$ cat config.mk
export PLATFORM = ihp-sg13g2
export DESIGN_NAME = if1_fetch_gen
export DESIGN_NICKNAME = d
export VERILOG_FILES = /design/src/rtl/if1_fetch_gen.sv
export SDC_FILE = /design/constraint.sdc
export NUM_CORES = 1
export LEC_CHECK = 0
export BUFFER_PORTS_ARGS = -buffer_cell sg13g2_buf_4
export CELL_PAD_IN_SITES_DETAIL_PLACEMENT = 0
export CELL_PAD_IN_SITES_GLOBAL_PLACEMENT = 1
export CORE_MARGIN = 20
export CORE_UTILIZATION = 46
export CTS_CLUSTER_DIAMETER = 30
export DETAILED_ROUTE_END_ITERATION = 16
export PLACE_DENSITY = 0.93
export SETUP_SLACK_MARGIN = 0.3
export SYNTH_ARGS = -nofsm -noshare
export SYNTH_HDL_FRONTEND = slang
export SYNTH_SLANG_ARGS = --single-unit
$ cat constraint.sdc
create_clock -name clk -period 6.1 [get_ports clk]
set_clock_uncertainty 0.2 [all_clocks]
set_input_delay 0.61 -clock clk [delete_from_list [all_inputs] [get_ports clk]]
set_output_delay 0.61 -clock clk [all_outputs]
set_load 0.005 [all_outputs]
$ cat src/rtl/if1_fetch_gen.sv
// IF1 fetch-address generator: holds the fetch PC, issues aligned
// fetch requests, and tags returning responses with their PC.
module if1_fetch_gen #(
  parameter int ADDR_W = 32,
  parameter logic [ADDR_W-1:0] RESET_PC = 32'hBFC00000,
  parameter int FETCH_BYTES = 8,
  parameter int MAX_INFLIGHT = 2
) (
  input  logic              clk,
  input  logic              rst,
  input  logic              pause,
  input  logic              flush,
  input  logic [ADDR_W-1:0] flush_pc,
  input  logic              br_redirect,
  input  logic [ADDR_W-1:0] br_target,
  input  logic              bp_taken,
  input  logic [ADDR_W-1:0] bp_target,
  output logic              req_valid,
  output logic [ADDR_W-1:0] req_addr,
  input  logic              req_ready,
  input  logic              rsp_valid,
  output logic              fetch_valid,
  output logic [ADDR_W-1:0] fetch_pc,
  output logic              busy_full
);

  localparam int CW = $clog2(MAX_INFLIGHT + 1);
  localparam int PW = (MAX_INFLIGHT > 1) ? $clog2(MAX_INFLIGHT) : 1;
  localparam int DEPTH = 1 << PW;
  localparam logic [ADDR_W-1:0] FB = ADDR_W'(FETCH_BYTES);
  localparam logic [CW-1:0] MAXI = CW'(MAX_INFLIGHT);

  typedef enum logic {BOOT, RUN} state_t;

  state_t            state;
  logic [ADDR_W-1:0] pc_q;
  logic [ADDR_W-1:0] pc_d;
  logic [ADDR_W-1:0] pc_seq;
  logic [CW-1:0]     inflight;
  logic [CW-1:0]     inflight_d;
  logic [CW-1:0]     drop_cnt;
  logic [CW-1:0]     drop_d;
  logic [PW-1:0]     wr_ptr;
  logic [PW-1:0]     rd_ptr;
  logic [ADDR_W-1:0] tag_mem [DEPTH];
  logic              kill;
  logic              accept;
  logic              drop_now;

  assign kill      = flush | br_redirect;
  assign busy_full = (inflight == MAXI);
  assign req_valid = (state == RUN) & ~pause & ~kill & ~busy_full;
  assign accept    = req_valid & req_ready;
  assign req_addr  = pc_q;
  assign fetch_pc  = tag_mem[rd_ptr];
  assign drop_now  = rsp_valid & (drop_cnt != '0);
  assign fetch_valid = rsp_valid & (drop_cnt == '0) & ~kill;
  assign pc_seq    = (pc_q & ~(FB - 1'b1)) + FB;

  // Next-PC selection: flush beats redirect beats prediction beats sequential.
  always_comb begin
    pc_d = pc_q;
    if (flush)
      pc_d = flush_pc;
    else if (br_redirect)
      pc_d = br_target;
    else if (accept && bp_taken)
      pc_d = bp_target;
    else if (accept)
      pc_d = pc_seq;
  end

  // Outstanding and to-be-dropped response counts.
  // A kill marks every response still in flight after this cycle as stale,
  // so the drop count is the remaining outstanding count, never more.
  always_comb begin
    inflight_d = inflight + CW'(accept) - CW'(rsp_valid);
    drop_d     = drop_cnt - CW'(drop_now);
    if (kill)
      drop_d = inflight - CW'(rsp_valid);
  end

  // State, PC, counters and the PC tag FIFO.
  always_ff @(posedge clk or posedge rst) begin
    if (rst) begin
      state    <= BOOT;
      pc_q     <= RESET_PC;
      inflight <= '0;
      drop_cnt <= '0;
      wr_ptr   <= '0;
      rd_ptr   <= '0;
      for (int i = 0; i < DEPTH; i++)
        tag_mem[i] <= '0;
    end else begin
      state    <= RUN;
      pc_q     <= pc_d;
      inflight <= inflight_d;
      drop_cnt <= drop_d;
      if (accept) begin
        tag_mem[wr_ptr] <= pc_q;
        wr_ptr <= wr_ptr + 1'b1;
      end
      if (rsp_valid)
        rd_ptr <= rd_ptr + 1'b1;
    end
  end

  // A response with nothing outstanding means the cache and IF1 disagree.
  always_ff @(posedge clk) begin
    if (!rst && rsp_valid)
      assert (inflight != '0);
  end

endmodule

==> qor.yml, run 1 <==
slew_headroom_pct: 79.90
synth_seq_cells: 103
drt_iter0_drc: 366
initial_core_util_pct: 47.99
wl_metal2_um: 14400
multi_input_area_mm2: 0.004908
worst_pin_slew_ns: 0.5039
setup_tns_ns: 0
top_usage_layer: "Metal2"
ys.flop_type: "dfrbpq_1"
antenna_found_initial: 0
cts_resized: 0
worstHoldEndpoint: "tag_mem[25]"
drive_gt1_share_pct: 22.77
grt_use_metal2_pct: 25.52
ant_nets: 0
seq_area_mm2: 0.005046
crit_chain: "buf_1 -> buf_1 -> buf_1 -> mux2_1 -> buf_4"
period_share_pct: 41.60
drv_slew: 0
post-route-min-period_ns: 2.538
synth.top_cell.area_share_pct: 46.73
ff2ff_setup_slack_ns: 4.14
grt_overflow_total: 0
finalHoldViolCount: 0
fin_nets: 936
outcome: "finished with violations"
power_density_mw_per_mm2: 181.7
critPathKind: "flop to output port"
drc: 0
dieArea_mm2: 0.03733
drt-pass1-iter-count: 5
routedWlPerCell_um: 34.30
grt_first_pass_wirelength_um: 42990
synth_nets: 746
dpl-instance-area_mm2: 0.01310
grt_util_metal3_pct: 16.65
synth_commonest_cells: "103 x dfrbpq_1, 71 x mux2_1, 58 x o21ai_1, 54 x nand2_1, 38 x buf_1"
fmax_ghz: 0.3941
rsz0062_at_grt: "no"
cts_sinks: 103
cp-end-kind: "output port"
syn_area_per_cell_um2: 16.82
grt_pass1_vias: 5760
cts_hold_buf: 0
num_vias: 5611
taps: 0
critPathMaxFanout: 8
drv_fanout: 1
cts-buffers-inserted: 17
worstSetupStartpointType: "flop"
grt_max_degree: 17
worstHoldPathType: "flop to flop"
dp_hpwl_um: 23310
synth_cells: 642
final_area_mm2: 0.01390
crit_top_cell: "buf_1"
power_mw: 2.526
drt-vias-per-instance: 6.688
clkLatencyLatePin_ns: 0.30
hold_path_depth: 2
yosys_warnings: 1
synth-simple-area-share_pct: 17.39
synth.most_common_cell: "dfrbpq_1"
violations: "max-fanout violations"
crit-reg2reg-launch: "req_addr[7]"
muxShareOfSynthArea_pct: 11.93
peakVddDrop_v: 0.001865
die_w_um: 193.2
r2r_end: "req_addr[25]"
core-area_mm2: 0.02250
critPathRequiredTime_ns: 5.29
antennaDiodeCount: 0
synth_compound_area_share_pct: 13.84
cap_violations: 0
setup_viol: 0
gp_congestion: 0.5886
cts_tree: "built"
num-fill-cells: 1127
slowest_delay_ns: 0.34
synth.largest_area_cell: "dfrbpq_1"
root_buffer: "buf_8"
post-cts-setup-buffers: 0
worstPathArrival_ns: 1.73
h-tree-depth: 4
synth-xor-area-share_pct: 2.285
die_h_um: 193.2
num_rows: 39
ioPinCount: 171
holdCritStartpoint: "tag_mem[25]"
clockBufferDepth: 2
reg2reg_depth: 5
synth_comb_area_leader: "simple AND/OR/NAND/NOR gates"
synth_area_mm2: 0.01080
metal3_length_um: 12990
grt_use_total_pct: 10.33
cts.reportedPaths.clkPinSlew_ns: 0.03
routed_wl_um: 28780
numPortBuffers: 170
grtUsagemetal4_pct: 0.1206
synth.distinct_cells: 33
syn_to_final_growth_pct: 28.71
wl_metal4_um: 1333
power_leakage_nw: 647.9
yosysSeqAreaShare_pct: 46.73
yosys-top-cells-area: "dfrbpq_1 47%, mux2_1 12%, o21ai_1 4.9%"
cp_slowest_cell: "dfrbpq_1"
==> flip-flops by register name, summed over array words and instances (netlist names) <==
name      flops
drop_cnt      2
state         1
inflight      2
req_addr     32
wr_ptr        1
rd_ptr        1
tag_mem      64
==> final cells by class <==
class / count / share of cell area [%]
Timing Repair Buffer: 235 / 21.15
Sequential cell: 103 / 36.30
Inverter: 37 / 1.449
Tie cell: 1 / 0.05221
Clock buffer: 17 / 5.391
Multi-Input combinational cell: 437 / 35.31
Clock inverter: 9 / 0.3524
==> layer usage <==
layer / vias up / part of all wire, %
Metal5: - / 0.18
Metal1: 2727 / -
Metal2: 2667 / 50
Metal4: 6 / 4.6
Metal3: 211 / 45
==> metrics by stage <==
step                      utilization [%]  worst slack (ns)  instances  hold slack [ns]
after floorplan                         -             3.310        642          0.06262
after global placement              58.22             3.731        813          0.07108
after detailed placement            58.22             3.643        813          0.07802
after CTS                           61.77             3.556        839          0.08543
after global routing                61.77             3.463        839           0.1013
final                               61.77             3.562        839          0.08204
==> layout by cell type (no fill, tap or decap), types with 15 or more instances in the layout <==
cell        n
nor2b_1    15
a21oi_1    23
nor2_1     36
a221oi_1   23
nand2_1    54
dfrbpq_1  103
buf_4     170
nand3_1    17
buf_16     16
buf_1      65
mux2_1     71
inv_1      46
a22oi_1    24
nor3_1     15
nand4_1    21
o21ai_1    58
==> worst max-delay path by stage <==
stage | start | slack [ns] | end
finish | rd_ptr | 3.56 | fetch_pc[9]
global route | rd_ptr | 3.46 | fetch_pc[9]
CTS | rd_ptr | 3.56 | fetch_pc[9]
detailed placement | flush | 3.64 | tag_mem[51]
global placement | br_redirect | 3.73 | tag_mem[49]
floorplan | rst | 3.31 | drop_cnt[0]
==> critical path: cells and delay by family, from the launching register on <==
| family | cells | cell delay, ns |
|---|---|---|
| muxes | 1 | 0.22 |
| DFF | 1 | 0.34 |
| buffers and inverters | 4 | 0.87 |
==> report_power, final <==
group          switching, mW  total [mW]  internal (mW)
clock                  0.196       0.594          0.397
combinational          0.240       0.612          0.371
sequential             0.114        1.32           1.21
==> cells by family after synthesis <==
kind of cell              count (synthesis)
and+or+nand+nor                         208
AOI/OAI and AO/OA                       141
DFF                                     103
buffers and inverters                   101
muxes                                    71
xor gates and xnor gates                 17
other                                     1
Power figures use the tool's default switching activity.
==> run 2, diff against run 1 <==
--- a/config.mk
+++ b/config.mk
@@ -9,10 +9,10 @@
 export CELL_PAD_IN_SITES_DETAIL_PLACEMENT = 0
 export CELL_PAD_IN_SITES_GLOBAL_PLACEMENT = 1
 export CORE_MARGIN = 20
-export CORE_UTILIZATION = 46
+export CORE_UTILIZATION = 39
 export CTS_CLUSTER_DIAMETER = 30
 export DETAILED_ROUTE_END_ITERATION = 16
-export PLACE_DENSITY = 0.93
+export PLACE_DENSITY = 0.84
 export SETUP_SLACK_MARGIN = 0.3
 export SYNTH_ARGS = -nofsm -noshare
 export SYNTH_HDL_FRONTEND = slang
==> constraint.sdc (replaced) <==
create_clock -name clk -period 2.2 [get_ports clk]
set_clock_uncertainty 0.2 [all_clocks]
set_input_delay 0.22 -clock clk [delete_from_list [all_inputs] [get_ports clk]]
set_output_delay 0.22 -clock clk [all_outputs]
set_load 0.005 [all_outputs]
==> qor.yml, run 2 (synthesized netlist as in run 1, its figures left out) <==
peakVddDrop_v: 0.005079  # was 0.001865 V
period_share_pct: 81.09
grt_overflow_total: 0  # unchanged
grt_pass1_vias: 6022  # was 5760
die_h_um: 206.4  # was 193.2 µm
cap_violations: 0  # unchanged
dieArea_mm2: 0.04260  # was 0.03733 mm²
drive_gt1_share_pct: 22.67  # was 22.77%
critPathMaxFanout: 8  # unchanged
cts_tree: "built"  # unchanged
final_area_mm2: 0.01465  # was 0.01390 mm²
critPathKind: "flop to flop"  # was flop to output port
final_common_cell: "buf_4"  # unchanged
regMostFlops: "tag_mem"  # unchanged
core-area_mm2: 0.02699  # was 0.02250 mm²
slew_headroom_pct: 82.33  # was 79.90%
cts_sinks: 103  # unchanged
power_leakage_nw: 889.2  # was 647.9 nW
finalHoldViolCount: 0  # unchanged
outcome: "finished with violations"  # unchanged
rsz0062_at_grt: "no"  # unchanged
fmax_ghz: 0.5605
grt_first_pass_wirelength_um: 44370  # was 42990 µm
wl_metal2_um: 15030  # was 14400 µm
num-fill-cells: 1482  # was 1127
clkLatencyLatePin_ns: 0.30  # about the same
drt-vias-per-instance: 6.470  # was 6.688
power_density_mw_per_mm2: 481.5  # was 181.7 mW/mm²
dp.cells: 826  # was 813
initial_core_util_pct: 40.01  # was 47.99%
drt-pass1-iter-count: 4  # was 5
setup_tns_ns: 0  # unchanged
worstPathArrival_ns: 1.74  # was 1.73 ns
crit_chain: "nand4_1 -> nor4_2 -> buf_2 -> nand4_1 -> o21ai_1 -> a22oi_1"  # was buf_1 -> buf_1 -> buf_1 -> mux2_1 -> buf_4
grt_use_total_pct: 9.375  # was 10.33%
cp_slowest_cell: "nand4_1"  # was dfrbpq_1
routedWlPerCell_um: 33.71  # was 34.30 µm
antennaDiodeCount: 0  # unchanged
routed_wl_um: 30040  # was 28780 µm
h-tree-depth: 4  # unchanged
crit_top_cell: "nand4_1"  # was buf_1
antenna_found_initial: 0  # unchanged
final_cell_mix: "171 x buf_4, 103 x dfrbpq_1, 73 x buf_1"  # was 170 x buf_4, 103 x dfrbpq_1, 71 x mux2_1
post-route-min-period_ns: 1.784
drt_iter0_drc: 297  # was 366
syn_to_final_growth_pct: 35.65  # was 28.71%
cts.reportedPaths.clkPinSlew_ns: 0.03  # about the same
ioPinCount: 171  # unchanged
fin_nets: 988  # was 936
slowest_delay_ns: 0.35  # was 0.34 ns
root_buffer: "buf_8"  # unchanged
cts-buffers-inserted: 17  # unchanged
stdcell_count: 891  # was 839
setup_viol: 0  # unchanged
cp-end-kind: "flop"  # was output port
dp_hpwl_um: 24350  # was 23310 µm
num_vias: 5765  # was 5611
hold_ws_ns: 0.007037  # was 0.08204 ns
worstSetupStartpointType: "flop"  # unchanged
clockBufferDepth: 2  # unchanged
gp_congestion: 0.5940  # was 0.5886
dpl-instance-area_mm2: 0.01322  # was 0.01310 mm²
metal3_length_um: 13210  # was 12990 µm
taps: 0  # unchanged
worstHoldPathType: "input pin to flop"  # was flop to flop
die_w_um: 206.4  # was 193.2 µm
drv_slew: 0  # unchanged
power_mw: 7.053  # was 2.526 mW
numPortBuffers: 170  # unchanged
violations: "max-fanout violations"  # unchanged
num_rows: 43  # was 39
critPathRequiredTime_ns: 2.16  # was 5.29 ns
largest_reg_flops: 64  # unchanged
drc: 0  # unchanged
grt_max_degree: 17  # unchanged
wl_metal4_um: 1719  # was 1333 µm
drv_fanout: 1  # unchanged
ant_nets: 0  # unchanged
worst_pin_slew_ns: 0.4432  # was 0.5039 ns
[run 2: cell types whose count changed in the layout (fill, tap and decap cells not counted), sizes merged]
cell,before,now
buf,252,268
dlygate4sd3,0,36
[run 2: repair_timing]
item | 4_1_cts | 5_1_grt
gates resized for setup | 0 | 4
setup endpoints to repair | 0 | 14
endpoints found under the hold margin | 25 | 0
setup buffers | 0 | 3
hold buffers | 36 | 0
[run 2: report_power, final]
group / switching (mW) / internal, mW
Sequential: 0.285 / 3.35
Clock: 0.555 / 1.10
Combinational: 0.686 / 1.08
[run 2: worst max-delay path, delay by kind of cell (launching register included)]
family | cells | cell delay, ns
compound gates | 2 | 0.28
simple gates | 3 | 0.74
flops | 1 | 0.26
buf+inv | 1 | 0.16
[run 2: layout make-up]
type                            instances  area (µm²)  area share [%]
Timing Repair Buffer                  287        3678           25.11
Multi-Input combinational cell        437        4917           33.56
Clock buffer                           17       749.3           5.115
Clock inverter                          9       48.99          0.3344
Sequential cell                       103        5046           34.44
Tie cell                                1       7.258         0.04954
Inverter                               37       203.2           1.387
[run 2: metrics by stage]
stage	utilization [%]	worst slack (ns)
2_1_floorplan	-	0.6711
3_3_place_gp	48.99	0.4128
3_5_place_dp	48.99	0.3582
4_1_cts	54.12	0.3198
5_1_grt	54.27	0.3061
6_report	54.27	0.4159
[run 2: worst paths after layout]
| check | slack (ns) | endpoint | depth (start not counted) | from |
|---|---|---|---|---|
| setup / recovery | 0.42 | req_addr[18] | 6 | req_addr[7] |
| hold / removal | 0.007 | req_addr[26] | 4 | br_target[26] |
| setup reg to reg | 0.42 | req_addr[18] | 6 | req_addr[7] |
| hold reg to reg | 0.08 | tag_mem[10] | 2 | tag_mem[10] |
| max in group asynchronous | 0.84 | tag_mem[47] | 6 | rst |
| min in group asynchronous | 0.39 | req_addr[2] | 3 | rst |
[run 2: layer usage]
layer | vias up | track usage, % | share of wire [%]
Metal1 | 2847 | - | -
Metal2 | 2675 | 22.77 | 50
Metal3 | 233 | 14.86 | 44
Metal4 | 10 | 0.8439 | 5.7
Metal5 | - | 0 | 0.27
==> run 3, diff against run 2 <==
==> constraint.sdc (replaced) <==
create_clock -name clk -period 1.5 [get_ports clk]
set_clock_uncertainty 0.2 [all_clocks]
set_input_delay 0.15 -clock clk [delete_from_list [all_inputs] [get_ports clk]]
set_output_delay 0.15 -clock clk [all_outputs]
set_load 0.005 [all_outputs]
==> qor.yml, run 3 (synthesized netlist as in run 1, its figures left out) <==
syn_to_final_growth_pct: 72.58  # was 35.65%
gp_congestion: 0.5656  # was 0.5940
ioPinCount: 171  # unchanged
taps: 0  # unchanged
drive_gt1_share_pct: 36.99  # was 22.67%
grt_max_degree: 17  # unchanged
drv_fanout: 1  # unchanged
cts_tree: "built"  # unchanged
dp.cells: 870  # was 826
post-route-min-period_ns: 1.523  # was 1.784 ns
critPathMaxFanout: 4  # was 8
dp_hpwl_um: 24510  # was 24350 µm
detailedPlace.worstSlack_ns: -0.06605  # was 0.3582 ns
critPathKind: "flop to flop"  # unchanged
largest_reg_flops: 64  # unchanged
dpl-instance-area_mm2: 0.01387  # was 0.01322 mm²
cp-end-kind: "flop"  # unchanged
dieArea_mm2: 0.04260  # unchanged
ant_nets: 0  # unchanged
setup_viol: 5  # was 0
cts_sinks: 103  # unchanged
worstSetupStartpointType: "flop"  # unchanged
period_share_pct: 101.6  # was 81.09%
outcome: "finished with violations"  # unchanged
power_leakage_nw: 761.8  # was 889.2 nW
final_common_cell: "buf_4"  # unchanged
clkLatencyLatePin_ns: 0.31  # was 0.30 ns
num_vias: 6963  # was 5765
numPortBuffers: 170  # unchanged
root_buffer: "buf_8"  # unchanged
drt_iter0_drc: 546  # was 297
violations: "max-fanout violations, negative setup slack"  # was max-fanout violations
power_density_mw_per_mm2: 652.9  # was 481.5 mW/mm²
drv_slew: 0  # unchanged
regMostFlops: "tag_mem"  # unchanged
clockBufferDepth: 2  # unchanged
slew_headroom_pct: 88.76  # was 82.33%
die_h_um: 206.4  # unchanged
crit_chain: "buf_8 -> and3_1 -> nand4_1 -> buf_2 -> buf_1 -> nor4_2 -> and3_1 -> nor3_1"  # was nand4_1 -> nor4_2 -> buf_2 -> nand4_1 -> o21ai_1 -> a22oi_1
slowest_delay_ns: 0.20  # was 0.35 ns
grt_first_pass_wirelength_um: 50170  # was 44370 µm
fin_ws_ns: -0.02336  # was 0.4159 ns
routedWlPerCell_um: 34.64  # was 33.71 µm
finalHoldViolCount: 0  # unchanged
critPathRequiredTime_ns: 1.48  # was 2.16 ns
grt_overflow_total: 0  # unchanged
drt-pass1-iter-count: 5  # was 4
cap_violations: 0  # unchanged
post-route-util_pct: 69.04  # was 54.27%
antenna_found_initial: 0  # unchanged
drt-vias-per-instance: 6.520  # was 6.470
initial_core_util_pct: 40.01  # unchanged
routed_wl_um: 37000  # was 30040 µm
rsz0062_at_grt: "yes"  # was no
peakVddDrop_v: 0.005922  # was 0.005079 V
worst_pin_slew_ns: 0.2817  # was 0.4432 ns
grt_pass1_vias: 6599  # was 6022
cp_slowest_cell: "dfrbpq_2"  # was nand4_1
worstPathArrival_ns: 1.51  # was 1.74 ns
fmax_ghz: 0.6564  # was 0.5605 GHz
h-tree-depth: 4  # unchanged
final_cell_mix: "142 x buf_4, 101 x buf_1, 92 x dfrbpq_1"  # was 171 x buf_4, 103 x dfrbpq_1, 73 x buf_1
power_mw: 12.17  # was 7.053 mW
worstHoldPathType: "input pin to flop"  # unchanged
stdcell_count: 1068  # was 891
cts-buffers-inserted: 17  # unchanged
setup_tns_ns: -0.07096  # was 0 ns
cts.reportedPaths.clkPinSlew_ns: 0.03  # about the same
hold_ws_ns: 0.02596  # was 0.007037 ns
crit_top_cell: "and3_1"  # was nand4_1
drc: 0  # unchanged
antennaDiodeCount: 0  # unchanged
final_area_mm2: 0.01864  # was 0.01465 mm²
fin_nets: 1159  # was 988
core-area_mm2: 0.02699  # unchanged
num_rows: 43  # unchanged
grt_use_total_pct: 10.66  # was 9.375%
die_w_um: 206.4  # unchanged
-- run 3: changes by cell type in the layout (fill, tap and decap cells not counted), sizes merged --
cell | before | now
dlygate4sd3 | 36 | 85
buf | 268 | 396
-- run 3: report_power, final --
| part | switching [mW] | internal, mW | total, mW |
|---|---|---|---|
| logic | 1.45 | 2.81 | 4.26 |
| clock network | 0.881 | 1.66 | 2.54 |
| registers | 0.437 | 4.92 | 5.36 |
| total | 2.77 | 9.40 | 12.2 |
-- run 3: repair_timing --
item / in CTS / in global routing
pin swaps: 40 / 51
setup buffers: 44 / 37
hold endpoints to repair: 42 / 5
hold buffers: 84 / 2
endpoints found under the setup margin: 136 / 148
resized for setup: 123 / 118
-- run 3: worst paths after layout --
path | startpoint | to | slack, ns | cells after the start
max in group asynchronous | rst | req_addr[5] | 0.32 | 5
min reg2reg | tag_mem[31] | tag_mem[31] | 0.09 | 2
max reg2reg | req_addr[4] | req_addr[29] | -0.02 | 8
max | req_addr[4] | req_addr[29] | -0.02 | 8
min in group asynchronous | rst | tag_mem[32] | 0.26 | 3
min | bp_target[31] | req_addr[31] | 0.03 | 5
-- run 3: final cells by class --
| class | instances | area [µm²] |
|---|---|---|
| fill | 1101 | 8357 |
| timing repair buffer | 458 | 7223 |
| multi-input combinational | 437 | 5273 |
| sequential | 103 | 5066 |
| clock buffer | 23 | 792.9 |
| inverter | 37 | 226.8 |
| clock inverter | 9 | 48.99 |
| tie | 1 | 7.258 |
-- run 3: worst max-delay path, delay by kind of cell (launching register included) --
family                 cells  cell delay (ns)
and+or+nand+nor            5             0.68
DFF                        1             0.20
buffers and inverters      3             0.32
-- run 3: routing by layer --
metal / track usage (%) / vias to the layer above / wire, µm
Metal3: 15.37 / 427 / 14490
Metal2: 27.80 / 3333 / 19060
Metal5: 0 / - / 56
Metal1: - / 3193 / -
Metal4: 1.034 / 10 / 3394
